<file path="config.mk">
export PLATFORM = asap7
export DESIGN_NAME = hazard_ctrl
export DESIGN_NICKNAME = d
export VERILOG_FILES = /design/src/rtl/hazard_pkg.sv /design/src/rtl/hazard_ctrl_sat_counter.sv /design/src/rtl/hazard_ctrl.sv
export SDC_FILE = /design/constraint.sdc
export NUM_CORES = 1
export LEC_CHECK = 0
export BUFFER_PORTS_ARGS = -buffer_cell BUFx2_ASAP7_75t_R
export CAP_MARGIN = 20
export CORE_AREA = 1 1 12.7 12.9
export CORNER = WC
export DETAILED_ROUTE_END_ITERATION = 12
export DIE_AREA = 0 0 13.7 13.9
export GPL_ROUTABILITY_DRIVEN = 0
export PLACE_DENSITY = 0.67
export SYNTH_ARGS = -nofsm -noshare
export SYNTH_HDL_FRONTEND = slang
export SYNTH_SLANG_ARGS = --single-unit
</file>
<file path="constraint.sdc">
# times in ps, capacitances in fF
create_clock -name clk -period 930 [get_ports clk]
set_clock_uncertainty 20 [all_clocks]
set_input_delay 46.5 -clock clk [delete_from_list [all_inputs] [get_ports clk]]
set_output_delay 46.5 -clock clk [all_outputs]
set_load 0.5 [all_outputs]
</file>
<file path="src/rtl/hazard_pkg.sv">
// Shared types and constants for the pipeline hazard sequencer.
// The NOP encoding is what the pipeline registers load on a flush or bubble.
package hazard_pkg;

    typedef enum logic {
        S_RUN = 1'b0,
        S_MDU = 1'b1
    } state_t;

    // addi x0, x0, 0
    localparam logic [31:0] NOP_INSTR = 32'h0000_0013;

endpackage

</file>
<file path="src/rtl/hazard_ctrl_sat_counter.sv">
// Up-counter that sticks at all-ones instead of wrapping.
module sat_counter #(
    parameter int W = 32
) (
    input  logic         clk,
    input  logic         rst,
    input  logic         inc,
    output logic [W-1:0] count
);

    always_ff @(posedge clk or posedge rst) begin
        if (rst)
            count <= '0;
        else if (inc && (count != {W{1'b1}}))
            count <= count + 1'b1;
    end

endmodule

</file>
<file path="src/rtl/hazard_ctrl.sv">
// Pipeline sequencer for the 5-stage core: enables, flushes and bubbles for the
// PC and pipeline registers, with saturating stall/flush performance counters.
module hazard_ctrl
    import hazard_pkg::*;
#(
    parameter int MDU_LAT     = 4,
    parameter int MEM_TIMEOUT = 256,
    parameter int CNT_W       = 32
) (
    input  logic             clk,
    input  logic             rst,
    input  logic [4:0]       id_rs1,
    input  logic [4:0]       id_rs2,
    input  logic             id_uses_rs1,
    input  logic             id_uses_rs2,
    input  logic [4:0]       ex_rd,
    input  logic             ex_mem_read,
    input  logic             ex_is_mdu,
    input  logic             ex_branch_taken,
    input  logic             mem_req,
    input  logic             mem_ready,
    output logic             pc_en,
    output logic             ifid_en,
    output logic             ifid_flush,
    output logic             idex_en,
    output logic             idex_bubble,
    output logic             exmem_en,
    output logic             exmem_bubble,
    output logic             mem_err,
    output logic [CNT_W-1:0] stall_cycles,
    output logic [CNT_W-1:0] flush_count
);

    localparam int MDU_W  = (MDU_LAT > 1) ? $clog2(MDU_LAT) : 1;
    localparam int WAIT_W = $clog2(MEM_TIMEOUT + 1);
    localparam logic [MDU_W-1:0]  MDU_INIT   = MDU_W'((MDU_LAT > 1) ? MDU_LAT - 2 : 0);
    localparam logic [WAIT_W-1:0] WAIT_LIMIT = WAIT_W'(MEM_TIMEOUT);
    localparam logic              MDU_MULTI  = (MDU_LAT > 1);

    state_t            r_state;
    logic [MDU_W-1:0]  r_mdu_cnt;
    logic [WAIT_W-1:0] r_wait_cnt;
    logic              r_mem_err;

    logic              w_freeze;
    logic              w_mdu_start;
    logic              w_mdu_stall;
    logic              w_load_use;
    logic [WAIT_W-1:0] w_wait_next;

    assign w_freeze    = mem_req & ~mem_ready;
    // The release cycle (S_MDU, count 0) must not start a new stall.
    assign w_mdu_start = (r_state == S_RUN) & ex_is_mdu & MDU_MULTI;
    assign w_mdu_stall = w_mdu_start | ((r_state == S_MDU) & (r_mdu_cnt != '0));
    assign w_load_use  = ex_mem_read & (ex_rd != 5'd0) &
                         ((id_uses_rs1 & (id_rs1 == ex_rd)) |
                          (id_uses_rs2 & (id_rs2 == ex_rd)));
    assign w_wait_next = (r_wait_cnt == WAIT_LIMIT) ? r_wait_cnt : r_wait_cnt + 1'b1;

    always_comb begin
        pc_en        = 1'b1;
        ifid_en      = 1'b1;
        ifid_flush   = 1'b0;
        idex_en      = 1'b1;
        idex_bubble  = 1'b0;
        exmem_en     = 1'b1;
        exmem_bubble = 1'b0;
        if (rst) begin
            pc_en        = 1'b0;
            ifid_en      = 1'b0;
            ifid_flush   = 1'b1;
            idex_en      = 1'b0;
            idex_bubble  = 1'b1;
            exmem_en     = 1'b0;
            exmem_bubble = 1'b1;
        end else if (w_freeze) begin
            pc_en    = 1'b0;
            ifid_en  = 1'b0;
            idex_en  = 1'b0;
            exmem_en = 1'b0;
        end else if (w_mdu_stall) begin
            pc_en        = 1'b0;
            ifid_en      = 1'b0;
            idex_en      = 1'b0;
            exmem_bubble = 1'b1;
        end else if (ex_branch_taken) begin
            ifid_flush  = 1'b1;
            idex_bubble = 1'b1;
        end else if (w_load_use) begin
            pc_en       = 1'b0;
            ifid_en     = 1'b0;
            idex_bubble = 1'b1;
        end
    end

    always_ff @(posedge clk or posedge rst) begin
        if (rst) begin
            r_state    <= S_RUN;
            r_mdu_cnt  <= '0;
            r_wait_cnt <= '0;
            r_mem_err  <= 1'b0;
        end else if (w_freeze) begin
            r_wait_cnt <= w_wait_next;
            if (w_wait_next == WAIT_LIMIT)
                r_mem_err <= 1'b1;
        end else begin
            r_wait_cnt <= '0;
            if (w_mdu_start) begin
                r_mdu_cnt <= MDU_INIT;
                r_state   <= S_MDU;
            end else if (r_state == S_MDU) begin
                if (r_mdu_cnt != '0)
                    r_mdu_cnt <= r_mdu_cnt - 1'b1;
                else
                    r_state <= S_RUN;
            end
        end
    end

    assign mem_err = r_mem_err;

    sat_counter #(.W(CNT_W)) u_stall_cnt (
        .clk   (clk),
        .rst   (rst),
        .inc   (~pc_en),
        .count (stall_cycles)
    );

    sat_counter #(.W(CNT_W)) u_flush_cnt (
        .clk   (clk),
        .rst   (rst),
        .inc   (ifid_flush),
        .count (flush_count)
    );

endmodule

</file>
=== After elaboration in Yosys (flattened, before gate mapping) ===
Index checks and enable logic that the tools add are counted.

* Bits in registers: 77
* Bits of input ports: 24
* Output and inout port bits: 72

* Add/subtract/negate cells: 4
* Equality and inequality tests: 6
* Multiplexer cells: 30
* Bitwise logic cells: 13
* Reductions and logical operators: 8

{| class="wikitable"
|+ Operators by type and width
! operator !! count
|-
| 32-bit by 1-bit adder with 32-bit output (second input constant) || 2
|-
| 32-bit != test (second input constant) || 2
|-
| 1-bit 2-to-1 mux || 25
|-
| 9-bit == test (second input constant) || 2
|-
| 9-bit 2-to-1 mux || 2
|-
| 5-bit == test || 2
|-
| 9-bit by 1-bit adder with 9-bit output (second input constant) || 1
|-
| 1-bit bitwise AND || 7
|-
| 2-bit 2-to-1 mux || 3
|-
| 2-bit nonzero test || 3
|-
| 5-bit nonzero test || 1
|-
| 1-bit NOT || 4
|-
| 3-bit AND reduction || 1
|-
| 1-bit logical AND || 2
|-
| 1-bit bitwise OR || 2
|-
| 2-bit AND reduction || 1
|-
| 2-bit by 1-bit subtractor with 2-bit output (second input constant) || 1
|}

=== Depth between registers and ports, before layout ===
Gate-level depths: netlist of the first run.

* Depth after elaboration: 11
* Gate-level depth with buffers: 9

=== By module ===
From an unflattened synthesis of the first run, not the netlist that was laid out.

* Cells, all modules: 427
* Area total of the unflattened synthesis: 63.962 µm²

{| class="wikitable"
|+ Modules (own cells, without submodules)
! module !! times used !! cells an instance !! area each (µm²) !! sequential area each (µm²)
|-
| sat_counter || 2 || 165 || 25.253 || 12.131
|-
| hazard_ctrl || 1 || 97 || 13.457 || 4.928
|}

=== Worst setup path after synthesis of the first run ===
OpenSTA, ideal clock, no wires.

* Kind: input to register
* Start point: input port rst
* End point: register u_stall_cnt.count[29]
* Library setup time: 37.1 ps
* Arrival: 697.2 ps
* Required time: 872.9 ps
* Path slack: 175.8 ps
* Cell stages on the path: 7
* Cell sequence: INVx1 AND2x2 OA21x2 BUFx2 BUFx2 OR3x1 XNOR2x1

* Cells in the longest elaborated chain, start to end: 3

{| class="wikitable"
|+ Ends and longest elaborated chain
! item !! line !! RTL
|-
| from (decl) || hazard_ctrl.sv:11 || <nowiki>input logic rst,</nowiki>
|-
| 1-bit 2-to-1 mux || hazard_ctrl.sv:68 || <nowiki>if (rst) begin</nowiki>
|-
| 1-bit NOT || hazard_ctrl.sv:125 || <nowiki>.inc (~pc_en),</nowiki>
|-
| 1-bit logical AND || hazard_ctrl_sat_counter.sv:14 || <nowiki>else if (inc && (count != {W{1'b1}}))</nowiki>
|-
| to (signal assigned) || hazard_ctrl_sat_counter.sv:15 || <nowiki>count <= count + 1'b1;</nowiki>
|-
| to (decl) || hazard_ctrl_sat_counter.sv:8 || <nowiki>output logic [W-1:0] count</nowiki>
|}

Every way passes these cells.
A chain may end at the register's enable or synchronous reset.

=== Final worst setup path of the first run ===
* Start point: register u_flush_cnt.count[9]
* End point: register u_flush_cnt.count[19]

* Cells in the longest elaborated chain, start to end: 2

{| class="wikitable"
|+ Ends and longest elaborated chain
! item !! line
|-
| from (decl) || hazard_ctrl_sat_counter.sv:8
|-
| from (signal assigned) || hazard_ctrl_sat_counter.sv:15
|-
| branches (longest 2 deep; another with 32-bit by 1-bit adder with 32-bit output) || n/a
|}

Parallel ways; which one is timed is not known.

==> results of run 1 <==
metrics by stage:
stage	cell area (um2)	cells	hold WS, ps	worst slack, ps	utilization (%)
2_1_floorplan	63.7	469	27.1	176	-
3_3_place_gp	72.3	640	58.9	242	53.4
3_5_place_dp	72.3	640	59.1	230	53.4
4_1_cts	74.5	662	8.89	223	55.0
5_1_grt	74.5	662	7.29	201	55.0
6_report	74.5	662	12.1	224	55.0
cells by family after synthesis:
logic type | Yosys count | share of synthesized area (%)
simple gates | 135 | 22.1
flops | 77 | 48.4
xor+xnor | 65 | 17.4
compound gates | 27 | 5.00
other cells | 1 | 0.0725
buf+inv | 88 | 7.15
report_power, final:
part	switching [mW]	total, mW	internal [mW]
Sequential	0.0108	0.0853	0.0743
Combinational	0.0265	0.0607	0.0336
Clock	0.0245	0.0505	0.0260
sequential cells by signal, indices dropped and copies added (netlist names):
register and count:
mem_err 1, r_mdu_cnt 2, r_state 1, r_wait_cnt 9, u_flush_cnt.count 32, u_stall_cnt.count 32
final timing paths:
path	cells past startpoint	startpoint	end	slack [ps]
max in group asynchronous	4	rst	u_flush_cnt.count[23]	654
worst max register to register	7	u_flush_cnt.count[9]	u_flush_cnt.count[19]	224
worst min-delay path	5	mem_ready	r_wait_cnt[1]	12
worst min register to register	1	u_stall_cnt.count[31]	u_stall_cnt.count[31]	69
min in group asynchronous	3	rst	u_flush_cnt.count[13]	21
worst max-delay path	7	u_flush_cnt.count[9]	u_flush_cnt.count[19]	224
cells in the mapped netlist (all sizes together):
cell type	count	share of area, %
AND2	10	1.4
AND3	7	1.0
AND4	2	0.36
AND5	2	0.39
AO21	6	0.87
AO222	1	0.29
AOI21	3	0.58
BUF	12	1.6
DFFASRHQN	77	48
INV	76	5.5
NAND2	8	1.2
NOR2	9	1.3
NOR3	4	1.1
OA21	5	0.85
OA211	1	0.19
OAI21	9	1.7
OAI22	2	0.48
OR2	14	2.1
OR3	28	4.1
OR4	33	5.7
OR5	18	3.5
TIEHI	1	0.072
XNOR2	59	16
XOR2	6	1.6
worst max-delay path: cells and delay by family, from the launching register on:
family / cells / cell delay, ps
AO/OA/AOI/OAI: 1 / 85
flip-flops: 1 / 126
AND/OR/NAND/NOR: 5 / 396
XOR/XNOR: 1 / 48
layer usage:
metal	wire (um)	share of wire, %	vias up
M7	0	0	-
M6	0	0	0
M5	41	3.7	0
M4	96	8.6	56
M3	529	48	230
M2	442	40	2302
M1	-	-	1567
area by class of cell:
class | count | area (um2)
tie cells | 77 | 3.37
repair buffers | 103 | 7.51
flip-flops and latches | 77 | 29.2
fillers | 714 | 60.9
clock buffers | 16 | 1.76
well taps | 86 | 2.51
inverters | 76 | 3.35
multi-input cells | 227 | 26.8
==> impl_metrics.prom, run 1 <==
# TYPE chip_impl_metric gauge
chip_impl_metric{name="grt_first_pass_wirelength",unit="mm"} 1.83
chip_impl_info{name="status",value="complete, no violations"} 1
chip_impl_metric{name="irDropWorstVdd",unit="uV"} 1170
chip_impl_info{name="critical_path.cell_chain",value="OR5x1, OR4x2, OR5x2, OAI22x1, OR4x2, NOR3x1, XNOR2x2"} 1
chip_impl_metric{name="tns",unit="ps"} 0
chip_impl_metric{name="vertical_extent_of_the_die",unit="um"} 13.9
chip_impl_info{name="min-delay-path-class",value="in2reg"} 1
chip_impl_metric{name="cp.arrival",unit="ps"} 750
chip_impl_metric{name="remaining_design_rule_violation_count",unit=""} 0
chip_impl_metric{name="yosysSeqAreaShare",unit="%"} 48.4
chip_impl_metric{name="finalWorstPathRequiredPeriod",unit="ps"} 706
chip_impl_metric{name="synthesis.area",unit="um2"} 60.4
chip_impl_metric{name="globalRouteOverflowTotal",unit=""} 0
chip_impl_metric{name="cts_resized",unit=""} 0
chip_impl_metric{name="die_area",unit="um2"} 190
chip_impl_info{name="grt_most_used_layer",value="M2"} 1
chip_impl_info{name="layout_common_cells",value="107 x BUFx2, 77 x DFFASRHQNx1, 77 x TIEHIx1"} 1
chip_impl_info{name="cts_tree",value="done"} 1
chip_impl_metric{name="cts-buffers-inserted",unit=""} 9
chip_impl_metric{name="layout-drive-gt1-share",unit="%"} 37.8
chip_impl_metric{name="cp_max_fo",unit=""} 13
chip_impl_info{name="rsz0062_at_grt",value="false"} 1
chip_impl_info{name="leading_cell_type_in_the_layout_fill_and_taps_excluded",value="BUFx2"} 1
chip_impl_metric{name="n_antenna_cell",unit=""} 0
chip_impl_metric{name="synthToLayoutAreaGrowth",unit="%"} 23.4
chip_impl_metric{name="grtUsageTotal",unit="%"} 7.29
chip_impl_metric{name="row_count",unit=""} 43
chip_impl_metric{name="use_m4",unit="%"} 2.91
chip_impl_info{name="clock-root-buffer",value="BUFx4"} 1
chip_impl_metric{name="first_pass_iters",unit=""} 2
chip_impl_metric{name="power_leakage",unit="nW"} 773
chip_impl_metric{name="post-dp-hpwl",unit="um"} 845
chip_impl_metric{name="num_io_pins",unit=""} 96
chip_impl_metric{name="report.power.total",unit="uW"} 197
chip_impl_metric{name="max_cap_violations",unit=""} 0
chip_impl_metric{name="core_box_area",unit="um2"} 135
chip_impl_metric{name="fmax",unit="MHz"} 1420
chip_impl_metric{name="timing.critical_path.required",unit="ps"} 974
chip_impl_metric{name="power_density",unit="nW/um2"} 2640
chip_impl_metric{name="grt.m2_usage",unit="%"} 16.1
chip_impl_metric{name="final_slew_viol_count",unit=""} 0
chip_impl_info{name="timing.critical_path.to_type",value="register"} 1
chip_impl_metric{name="hold_buffers",unit=""} 6
chip_impl_metric{name="finalSetupViolCount",unit=""} 0
chip_impl_metric{name="detail-route-antenna-nets",unit=""} 0
chip_impl_metric{name="syn_area_per_cell",unit="um2"} 0.154
chip_impl_metric{name="clock-sinks",unit=""} 77
chip_impl_metric{name="cts-root-to-sink-buffers",unit=""} 2
chip_impl_metric{name="timing.slew.headroom",unit="%"} 27.4
chip_impl_metric{name="post_synth_inst_count",unit=""} 393
chip_impl_metric{name="wl_per_cell",unit="um"} 1.68
chip_impl_metric{name="die_width",unit="um"} 13.7
chip_impl_metric{name="worst_pin_slew",unit="ps"} 232
chip_impl_metric{name="hold_viol",unit=""} 0
chip_impl_metric{name="port_buffers",unit=""} 95
chip_impl_metric{name="synth_cell_types",unit=""} 31
chip_impl_metric{name="maximum_level_of_the_cts_h_tree",unit=""} 3
chip_impl_metric{name="yosys_warnings",unit=""} 1
chip_impl_metric{name="cts_setup_buffers",unit=""} 0
chip_impl_metric{name="initial_core_util",unit="%"} 44.6
chip_impl_metric{name="grt_start_max_net_pins",unit=""} 47
chip_impl_info{name="timing.setup.critical_path_class",value="reg2reg"} 1
chip_impl_metric{name="num_vias",unit=""} 4155
chip_impl_info{name="cpMaxStageDelayCell",value="DFFASRHQNx1"} 1
chip_impl_metric{name="path_clk_slew",unit="ps"} 35
chip_impl_info{name="element_type_at_the_critical_path_start",value="register"} 1
chip_impl_metric{name="drt-total-wl",unit="mm"} 1.11
chip_impl_metric{name="clk_latency",unit="ps"} 92
chip_impl_metric{name="worst_path_largest_cell_delay",unit="ps"} 126
chip_impl_metric{name="ys_seq_elements",unit=""} 77
chip_impl_metric{name="timing.final.crit_share",unit="%"} 76.0
chip_impl_metric{name="detail_route.iter0.violations",unit=""} 62
chip_impl_info{name="path_common_cell",value="OR4x2"} 1
chip_impl_metric{name="m3_capacity_usage_during_global_routing",unit="%"} 14.1
chip_impl_metric{name="first_global_vias",unit=""} 3978
chip_impl_metric{name="layout.nets",unit=""} 595
chip_impl_metric{name="avgViaCountPerCell",unit=""} 6.28
Note: power is estimated with default switching activity, not from simulation.
==> inputs of run 2 (changes only) <==
--- a/config.mk
+++ b/config.mk
@@ -5,12 +5,13 @@
 export SDC_FILE = /design/constraint.sdc
 export NUM_CORES = 1
 export LEC_CHECK = 0
+export ABC_AREA = 1
 export BUFFER_PORTS_ARGS = -buffer_cell BUFx2_ASAP7_75t_R
 export CAP_MARGIN = 20
-export CORE_AREA = 1 1 12.7 12.9
+export CORE_AREA = 1 1 14.8 15
 export CORNER = WC
 export DETAILED_ROUTE_END_ITERATION = 12
-export DIE_AREA = 0 0 13.7 13.9
+export DIE_AREA = 0 0 15.8 16
 export GPL_ROUTABILITY_DRIVEN = 0
 export PLACE_DENSITY = 0.67
 export SYNTH_ARGS = -nofsm -noshare
==> constraint.sdc (replaced) <==
# times in ps, capacitances in fF
create_clock -name clk -period 640 [get_ports clk]
set_clock_uncertainty 20 [all_clocks]
set_input_delay 32 -clock clk [delete_from_list [all_inputs] [get_ports clk]]
set_output_delay 32 -clock clk [all_outputs]
set_load 0.5 [all_outputs]
==> impl_metrics.prom, run 2 <==
# TYPE chip_impl_metric gauge
chip_impl_metric{name="n_antenna_cell",unit=""} 0
chip_impl_metric{name="core_box_area",unit="um2"} 190
chip_impl_metric{name="cts-root-to-sink-buffers",unit=""} 2
chip_impl_metric{name="drt-total-wl",unit="mm"} 1.61
chip_impl_info{name="cts_tree",value="done"} 1
chip_impl_info{name="clock-root-buffer",value="BUFx4"} 1
chip_impl_metric{name="maximum_level_of_the_cts_h_tree",unit=""} 3
chip_impl_metric{name="power_density",unit="nW/um2"} 3550
chip_impl_metric{name="num_io_pins",unit=""} 96
chip_impl_metric{name="layout.nets",unit=""} 814
chip_impl_metric{name="detail_route.iter0.violations",unit=""} 85
chip_impl_metric{name="detail-route-antenna-nets",unit=""} 0
chip_impl_metric{name="clock-sinks",unit=""} 77
chip_impl_info{name="element_type_at_the_critical_path_start",value="register"} 1
chip_impl_metric{name="grt_first_pass_wirelength",unit="mm"} 2.65
chip_impl_metric{name="yosys_warnings",unit=""} 1
chip_impl_info{name="yosysTopAreaCell",value="DFFASRHQNx1"} 1
chip_impl_info{name="top_post_synthesis_cells_by_count",value="94 x OAI21x1, 85 x INVx1, 77 x DFFASRHQNx1, 62 x NOR2x1, 48 x NAND2x1"} 1
chip_impl_metric{name="vertical_extent_of_the_die",unit="um"} 16
chip_impl_info{name="layout_common_cells",value="113 x BUFx2, 94 x OAI21x1, 84 x INVx1"} 1
chip_impl_metric{name="port_buffers",unit=""} 95
chip_impl_metric{name="final_design_area_no_fill",unit="um2"} 97.8
chip_impl_metric{name="synthToLayoutAreaGrowth",unit="%"} 17.3
chip_impl_metric{name="remaining_design_rule_violation_count",unit=""} 0
chip_impl_info{name="primary_flip_flop_cell_chosen_by_synthesis_mapping",value="DFFASRHQNx1"} 1
chip_impl_info{name="post-synth-top-count-cell",value="OAI21x1"} 1
chip_impl_metric{name="reg2reg_setup_slack",unit="ps"} 74
chip_impl_metric{name="timing.slew.headroom",unit="%"} 25.1
chip_impl_metric{name="die_area",unit="um2"} 253
chip_impl_metric{name="avgViaCountPerCell",unit=""} 6.30
chip_impl_metric{name="hold_viol",unit=""} 0
chip_impl_info{name="leading_cell_type_in_the_layout_fill_and_taps_excluded",value="BUFx2"} 1
chip_impl_metric{name="synth_top_area_share",unit="%"} 35.0
chip_impl_metric{name="globalRouteOverflowTotal",unit=""} 0
chip_impl_info{name="r2r_endpoint",value="u_stall_cnt.count[4]"} 1
chip_impl_metric{name="report.power.total",unit="uW"} 347
chip_impl_metric{name="irDropWorstVdd",unit="uV"} 1300
chip_impl_metric{name="power_leakage",unit="nW"} 1060
chip_impl_metric{name="worst_pin_slew",unit="ps"} 240
chip_impl_info{name="netlist_top_cells_area",value="DFFASRHQNx1 35%, OAI21x1 13%, XOR2x2 8.3%"} 1
chip_impl_info{name="min-delay-path-class",value="in2reg"} 1
chip_impl_info{name="route.top_layer_used",value="M5"} 1
chip_impl_metric{name="initial_core_util",unit="%"} 44.0
chip_impl_metric{name="reg2regPathDepth",unit=""} 9
chip_impl_metric{name="post-dp-hpwl",unit="mm"} 1.24
chip_impl_metric{name="yosysSeqAreaShare",unit="%"} 35.0
chip_impl_metric{name="clk_latency",unit="ps"} 95
chip_impl_metric{name="row_count",unit=""} 51
chip_impl_info{name="status",value="complete, no violations"} 1
chip_impl_metric{name="final_slew_viol_count",unit=""} 0
chip_impl_info{name="holdPathEnd",value="r_mdu_cnt[0]"} 1
chip_impl_metric{name="path_clk_slew",unit="ps"} 36
chip_impl_metric{name="dpl_cell_area",unit="um2"} 95.3
chip_impl_metric{name="synth_cell_types",unit=""} 37
chip_impl_metric{name="timing.critical_path.required",unit="ps"} 588
chip_impl_metric{name="tns",unit="ps"} 0
chip_impl_metric{name="first_pass_iters",unit=""} 3
chip_impl_metric{name="utilization",unit="%"} 51.6
chip_impl_metric{name="finalSetupViolCount",unit=""} 0
chip_impl_metric{name="m2Wirelength",unit="um"} 626
chip_impl_metric{name="synthesis.area",unit="um2"} 83.4
chip_impl_metric{name="timing.hold.worst_path_depth",unit=""} 5
chip_impl_metric{name="post_synth_inst_count",unit=""} 604
chip_impl_metric{name="m3_wirelength",unit="um"} 823
chip_impl_info{name="timing.setup.critical_path_class",value="reg2out"} 1
chip_impl_metric{name="wl_per_cell",unit="um"} 1.79
chip_impl_metric{name="grt_start_max_net_pins",unit=""} 36
chip_impl_metric{name="first_global_vias",unit=""} 5609
chip_impl_metric{name="timing.final.crit_share",unit="%"} 89.6
chip_impl_metric{name="die_width",unit="um"} 15.8
chip_impl_metric{name="synthArstFlopShare",unit="%"} 100
chip_impl_metric{name="syn_area_per_cell",unit="um2"} 0.138
chip_impl_metric{name="dpl.cell_count",unit=""} 869
chip_impl_info{name="rsz0062_at_grt",value="false"} 1
chip_impl_info{name="worst_r2r_startpoint",value="u_stall_cnt.count[0]"} 1
chip_impl_info{name="largestRegisters",value="u_flush_cnt.count: 32 flops, u_stall_cnt.count: 32 flops, r_wait_cnt: 9 flops"} 1
chip_impl_metric{name="cp.arrival",unit="ps"} 521
chip_impl_metric{name="layoutNonFillerInstCount",unit=""} 897
chip_impl_metric{name="cts-buffers-inserted",unit=""} 9
chip_impl_metric{name="num_vias",unit=""} 5647
chip_impl_info{name="min-delay-start",value="ex_is_mdu"} 1
chip_impl_metric{name="m4_wirelength",unit="um"} 116
chip_impl_metric{name="finalWorstPathRequiredPeriod",unit="ps"} 573
chip_impl_metric{name="grtUsageTotal",unit="%"} 7.97
chip_impl_info{name="timing.critical_path.to_type",value="output pin"} 1
chip_impl_metric{name="ys_seq_elements",unit=""} 77
chip_impl_metric{name="layout-drive-gt1-share",unit="%"} 31.2
chip_impl_metric{name="cp_max_fo",unit=""} 34
chip_impl_metric{name="fmax",unit="MHz"} 1740
chip_impl_metric{name="max_cap_violations",unit=""} 0
run 2: changes by cell type in the layout (fill, tap and decap cells not counted), sizes merged, moves of 12 or more:
cell / before / now
AND3: 7 / 26
AOI21: 3 / 18
INV: 76 / 113
NAND2: 8 / 55
NAND3: 0 / 19
NOR2: 9 / 68
OAI21: 9 / 94
OR2: 14 / 2
OR3: 28 / 10
OR4: 33 / 1
OR5: 18 / 0
XNOR2: 59 / 6
XOR2: 6 / 44
run 2: area by class of cell:
class / count / area (um2)
fill: 1023 / 91.8
multi-input combinational: 400 / 46.7
sequential: 77 / 29.2
clock inverter: 5 / 0.394
timing repair buffer: 117 / 8.79
clock buffer: 11 / 1.30
tap: 102 / 2.97
inverter: 108 / 5.09
tie: 77 / 3.37
run 2: logic make-up (layout without fill, tap and decap cells):
group                  after synthesis  count (layout)  share of synthesized area [%]
AND/OR/NAND/NOR                    216             216                           27.7
other                                1              77                         0.0525
XOR/XNOR                            50              50                           9.64
AO/OA/AOI/OAI                      134             134                           18.7
buffers and inverters              126             241                           8.90
flip-flops                          77              77                           35.0
run 2: what timing repair did:
action,4_1_cts,5_1_grt
gates resized for setup,0,0
hold endpoints to repair,17,0
hold buffers,12,0
endpoints found under the setup margin,0,0
setup buffers,0,0
run 2: worst max-delay path: stages, from the launching register on:
cell and delay (ps):
DFFASRHQNx1 119, AND2x2 53, NOR2x1 36, AND2x4 39, INVx1 14, AOI21x1 20
BUFx5 81, BUFx2 54
run 2: worst max-delay path by stage:
stage / end / start
final: ifid_en / r_state
after global routing: pc_en / r_state
after CTS: pc_en / r_state
after detailed placement: u_stall_cnt.count[1] / u_stall_cnt.count[0]
after global placement: u_stall_cnt.count[4] / u_stall_cnt.count[0]
after floorplan: u_flush_cnt.count[9] / rst
run 2: per-layer routing:
metal / global-route usage, % / vias to the layer above
M1: - / 2201
M2: 17.7 / 3154
M3: 16.4 / 235
M4: 2.51 / 57
M5: 2.16 / 0
M6: 0 / 0
M7: 0 / -
run 2: per-stage QoR:
step                      hold WS (ps)  setup WS (ps)
after floorplan                   40.7           86.3
after global placement            34.3           89.4
after detailed placement          34.7           76.6
after CTS                         5.28           62.0
after global routing              7.85           42.6
final                             10.1           66.8
run 2: report_power, final:
part / switching (mW) / total [mW] / leakage [nW] / internal (mW)
sequential: 0.0231 / 0.127 / 155 / 0.103
combinational: 0.0822 / 0.147 / 874 / 0.0644
clock: 0.0411 / 0.0729 / 28.4 / 0.0318
==> inputs of run 3 (changes only) <==
--- a/config.mk
+++ b/config.mk
@@ -6,14 +6,14 @@
 export NUM_CORES = 1
 export LEC_CHECK = 0
 export ABC_AREA = 1
-export BUFFER_PORTS_ARGS = -buffer_cell BUFx2_ASAP7_75t_R
 export CAP_MARGIN = 20
 export CORE_AREA = 1 1 14.8 15
 export CORNER = WC
 export DETAILED_ROUTE_END_ITERATION = 12
 export DIE_AREA = 0 0 15.8 16
+export DONT_BUFFER_PORTS = 1
 export GPL_ROUTABILITY_DRIVEN = 0
-export PLACE_DENSITY = 0.67
+export PLACE_DENSITY = 0.62
 export SYNTH_ARGS = -nofsm -noshare
 export SYNTH_HDL_FRONTEND = slang
 export SYNTH_SLANG_ARGS = --single-unit
==> impl_metrics.prom, run 3 (synthesized netlist as in run 2, its figures left out) <==
# TYPE chip_impl_metric gauge
chip_impl_info{name="status",value="complete, no violations"} 1
chip_impl_metric{name="irDropWorstVdd",unit="uV"} 1050
chip_impl_info{name="timing.critical_path.to_type",value="register"} 1
chip_impl_metric{name="final_slew_viol_count",unit=""} 0
chip_impl_metric{name="initial_core_util",unit="%"} 44.0
chip_impl_metric{name="cts-buffers-inserted",unit=""} 9
chip_impl_info{name="cts_tree",value="done"} 1
chip_impl_info{name="path_common_cell",value="OAI21x1"} 1
chip_impl_metric{name="clock-sinks",unit=""} 77
chip_impl_metric{name="max_cap_violations",unit=""} 0
chip_impl_metric{name="num_vias",unit=""} 5304
chip_impl_metric{name="timing.slew.headroom",unit="%"} 28.9
chip_impl_metric{name="die_area",unit="um2"} 253
chip_impl_metric{name="m4_wirelength",unit="um"} 178
chip_impl_info{name="critical_path.cell_chain",value="NOR2x2, NAND3x1, NOR3x1, NAND3x2, NOR3x2, BUFx6f, OAI21x1, OAI21x1"} 1
chip_impl_metric{name="cts-root-to-sink-buffers",unit=""} 2
chip_impl_metric{name="clk_latency",unit="ps"} 94
chip_impl_info{name="clock-root-buffer",value="BUFx4"} 1
chip_impl_info{name="timing.setup.critical_path_class",value="reg2reg"} 1
chip_impl_metric{name="finalSetupViolCount",unit=""} 0
chip_impl_metric{name="grtUsageTotal",unit="%"} 7.72
chip_impl_metric{name="preCtsSetupSlack",unit="ps"} 88.1
chip_impl_metric{name="cp.arrival",unit="ps"} 624
chip_impl_metric{name="m3_wirelength",unit="um"} 772
chip_impl_metric{name="timing.final.crit_share",unit="%"} 87.4
chip_impl_metric{name="globalRouteOverflowTotal",unit=""} 0
chip_impl_metric{name="cp_max_fo",unit=""} 20
chip_impl_info{name="leading_cell_type_in_the_layout_fill_and_taps_excluded",value="OAI21x1"} 1
chip_impl_metric{name="first_pass_iters",unit=""} 2
chip_impl_metric{name="layout.nets",unit=""} 715
chip_impl_metric{name="maximum_level_of_the_cts_h_tree",unit=""} 3
chip_impl_metric{name="critPathBufInv",unit=""} 1
chip_impl_metric{name="synthToLayoutAreaGrowth",unit="%"} 8.60
chip_impl_metric{name="fillers",unit=""} 956
chip_impl_metric{name="detail_route.iter0.violations",unit=""} 96
chip_impl_metric{name="worst_pin_slew",unit="ps"} 228
chip_impl_metric{name="multi_input_area",unit="um2"} 46.7
chip_impl_metric{name="grt_start_max_net_pins",unit=""} 47
chip_impl_metric{name="remaining_design_rule_violation_count",unit=""} 0
chip_impl_metric{name="post-route-worst-setup-slack",unit="ps"} 80.9
chip_impl_metric{name="first_global_vias",unit=""} 5185
chip_impl_metric{name="layout-drive-gt1-share",unit="%"} 21.3
chip_impl_metric{name="detail-route-antenna-nets",unit=""} 0
chip_impl_metric{name="drt-total-wl",unit="mm"} 1.56
chip_impl_metric{name="core_box_area",unit="um2"} 190
chip_impl_metric{name="row_count",unit=""} 51
chip_impl_info{name="min-delay-path-class",value="in2reg"} 1
chip_impl_info{name="crit_family",value="simple AND/OR/NAND/NOR gates"} 1
chip_impl_info{name="layout_common_cells",value="94 x OAI21x1, 84 x INVx1, 77 x DFFASRHQNx1, 77 x TIEHIx1, 62 x NOR2x1"} 1
chip_impl_metric{name="post-dp-hpwl",unit="mm"} 1.20
chip_impl_metric{name="avgViaCountPerCell",unit=""} 6.65
chip_impl_metric{name="m2Wirelength",unit="um"} 568
chip_impl_metric{name="worst_path_largest_cell_delay",unit="ps"} 122
chip_impl_metric{name="wl_per_cell",unit="um"} 1.95
chip_impl_metric{name="power_density",unit="nW/um2"} 3610
chip_impl_metric{name="num_io_pins",unit=""} 96
chip_impl_metric{name="fmax",unit="MHz"} 1790
chip_impl_metric{name="path_clk_slew",unit="ps"} 36
chip_impl_info{name="cpMaxStageDelayCell",value="DFFASRHQNx1"} 1
chip_impl_metric{name="power_leakage",unit="nW"} 899
chip_impl_metric{name="n_antenna_cell",unit=""} 0
chip_impl_info{name="largestRegisters",value="u_flush_cnt.count: 32 flops, u_stall_cnt.count: 32 flops, r_wait_cnt: 9 flops"} 1
chip_impl_metric{name="ff_latch_area",unit="um2"} 29.2
chip_impl_metric{name="die_width",unit="um"} 15.8
chip_impl_metric{name="finalWorstPathRequiredPeriod",unit="ps"} 559
chip_impl_metric{name="hold_viol",unit=""} 0
chip_impl_info{name="element_type_at_the_critical_path_start",value="register"} 1
chip_impl_metric{name="timing.critical_path.required",unit="ps"} 705
chip_impl_metric{name="vertical_extent_of_the_die",unit="um"} 16
chip_impl_metric{name="tns",unit="ps"} 0
chip_impl_info{name="rsz0062_at_grt",value="false"} 1
chip_impl_metric{name="port_buffers",unit=""} 0
chip_impl_metric{name="grt_first_pass_wirelength",unit="mm"} 2.54
==> run 3: cell types whose count changed in the layout (fill, tap and decap cells not counted), sizes merged <==
cell,previous run,this run
BUF,128,30
INV,113,111
==> run 3: layer usage <==
layer  vias up  part of all wire, %  GRT usage [%]
M4          55                   11           3.83
M7           -                    0              0
M5           0                  2.4           1.80
M2        2984                   36           16.5
M6           0                    0              0
M1        2002                    -              -
M3         263                   50           15.6
==> run 3: final timing paths <==
check	to	slack (ps)	from	cells after the start
max reg2reg	u_stall_cnt.count[28]	81	u_stall_cnt.count[0]	8
max in group asynchronous	u_flush_cnt.count[30]	530	rst	3
min in group asynchronous	u_stall_cnt.count[31]	7	rst	3
min	r_wait_cnt[3]	6	mem_req	4
max	u_stall_cnt.count[28]	81	u_stall_cnt.count[0]	8
min reg2reg	mem_err	59	mem_err	1
==> run 3: through the flow <==
stage | utilization [%] | area, um2 | hold WS (ps) | instances | total power [mW]
after floorplan | - | 86.7 | 40.7 | 680 | 0.249
after global placement | 46.4 | 88.1 | 27.3 | 771 | 0.252
after detailed placement | 46.4 | 88.1 | 28.3 | 771 | 0.255
after CTS | 47.8 | 90.5 | 2.75 | 797 | 0.330
after global routing | 47.8 | 90.5 | 2.08 | 797 | 0.342
final | 47.8 | 90.5 | 6.36 | 797 | 0.327
==> run 3: where the power goes <==
group          switching (mW)  total (mW)  internal (mW)
combinational          0.0761       0.127         0.0500
clock                  0.0391      0.0729         0.0337
sequential             0.0233       0.127          0.103
total                   0.138       0.327          0.187
==> run 3: what timing repair did <==
action / in CTS / in global routing
endpoints found under the setup margin: 0 / 0
hold buffers: 11 / 0
setup buffers: 0 / 0
hold endpoints to repair: 48 / 0
resized for setup: 0 / 0
==> run 3: final cells by class <==
class	count	area share (%)
sequential	77	32.2
tap	102	3.29
multi-input combinational	400	51.6
inverter	108	5.62
clock inverter	3	0.258
timing repair buffer	18	1.69
tie	77	3.72
clock buffer	12	1.59
==> run 3: worst register-to-register path, stage delays in order, from the launching register on <==
cell and delay (ps):
DFFASRHQNx1 122, NOR2x2 48, NAND3x1 56, NOR3x1 59, NAND3x2 55, NOR3x2 65
BUFx6f 64, OAI21x1 41, OAI21x1 23
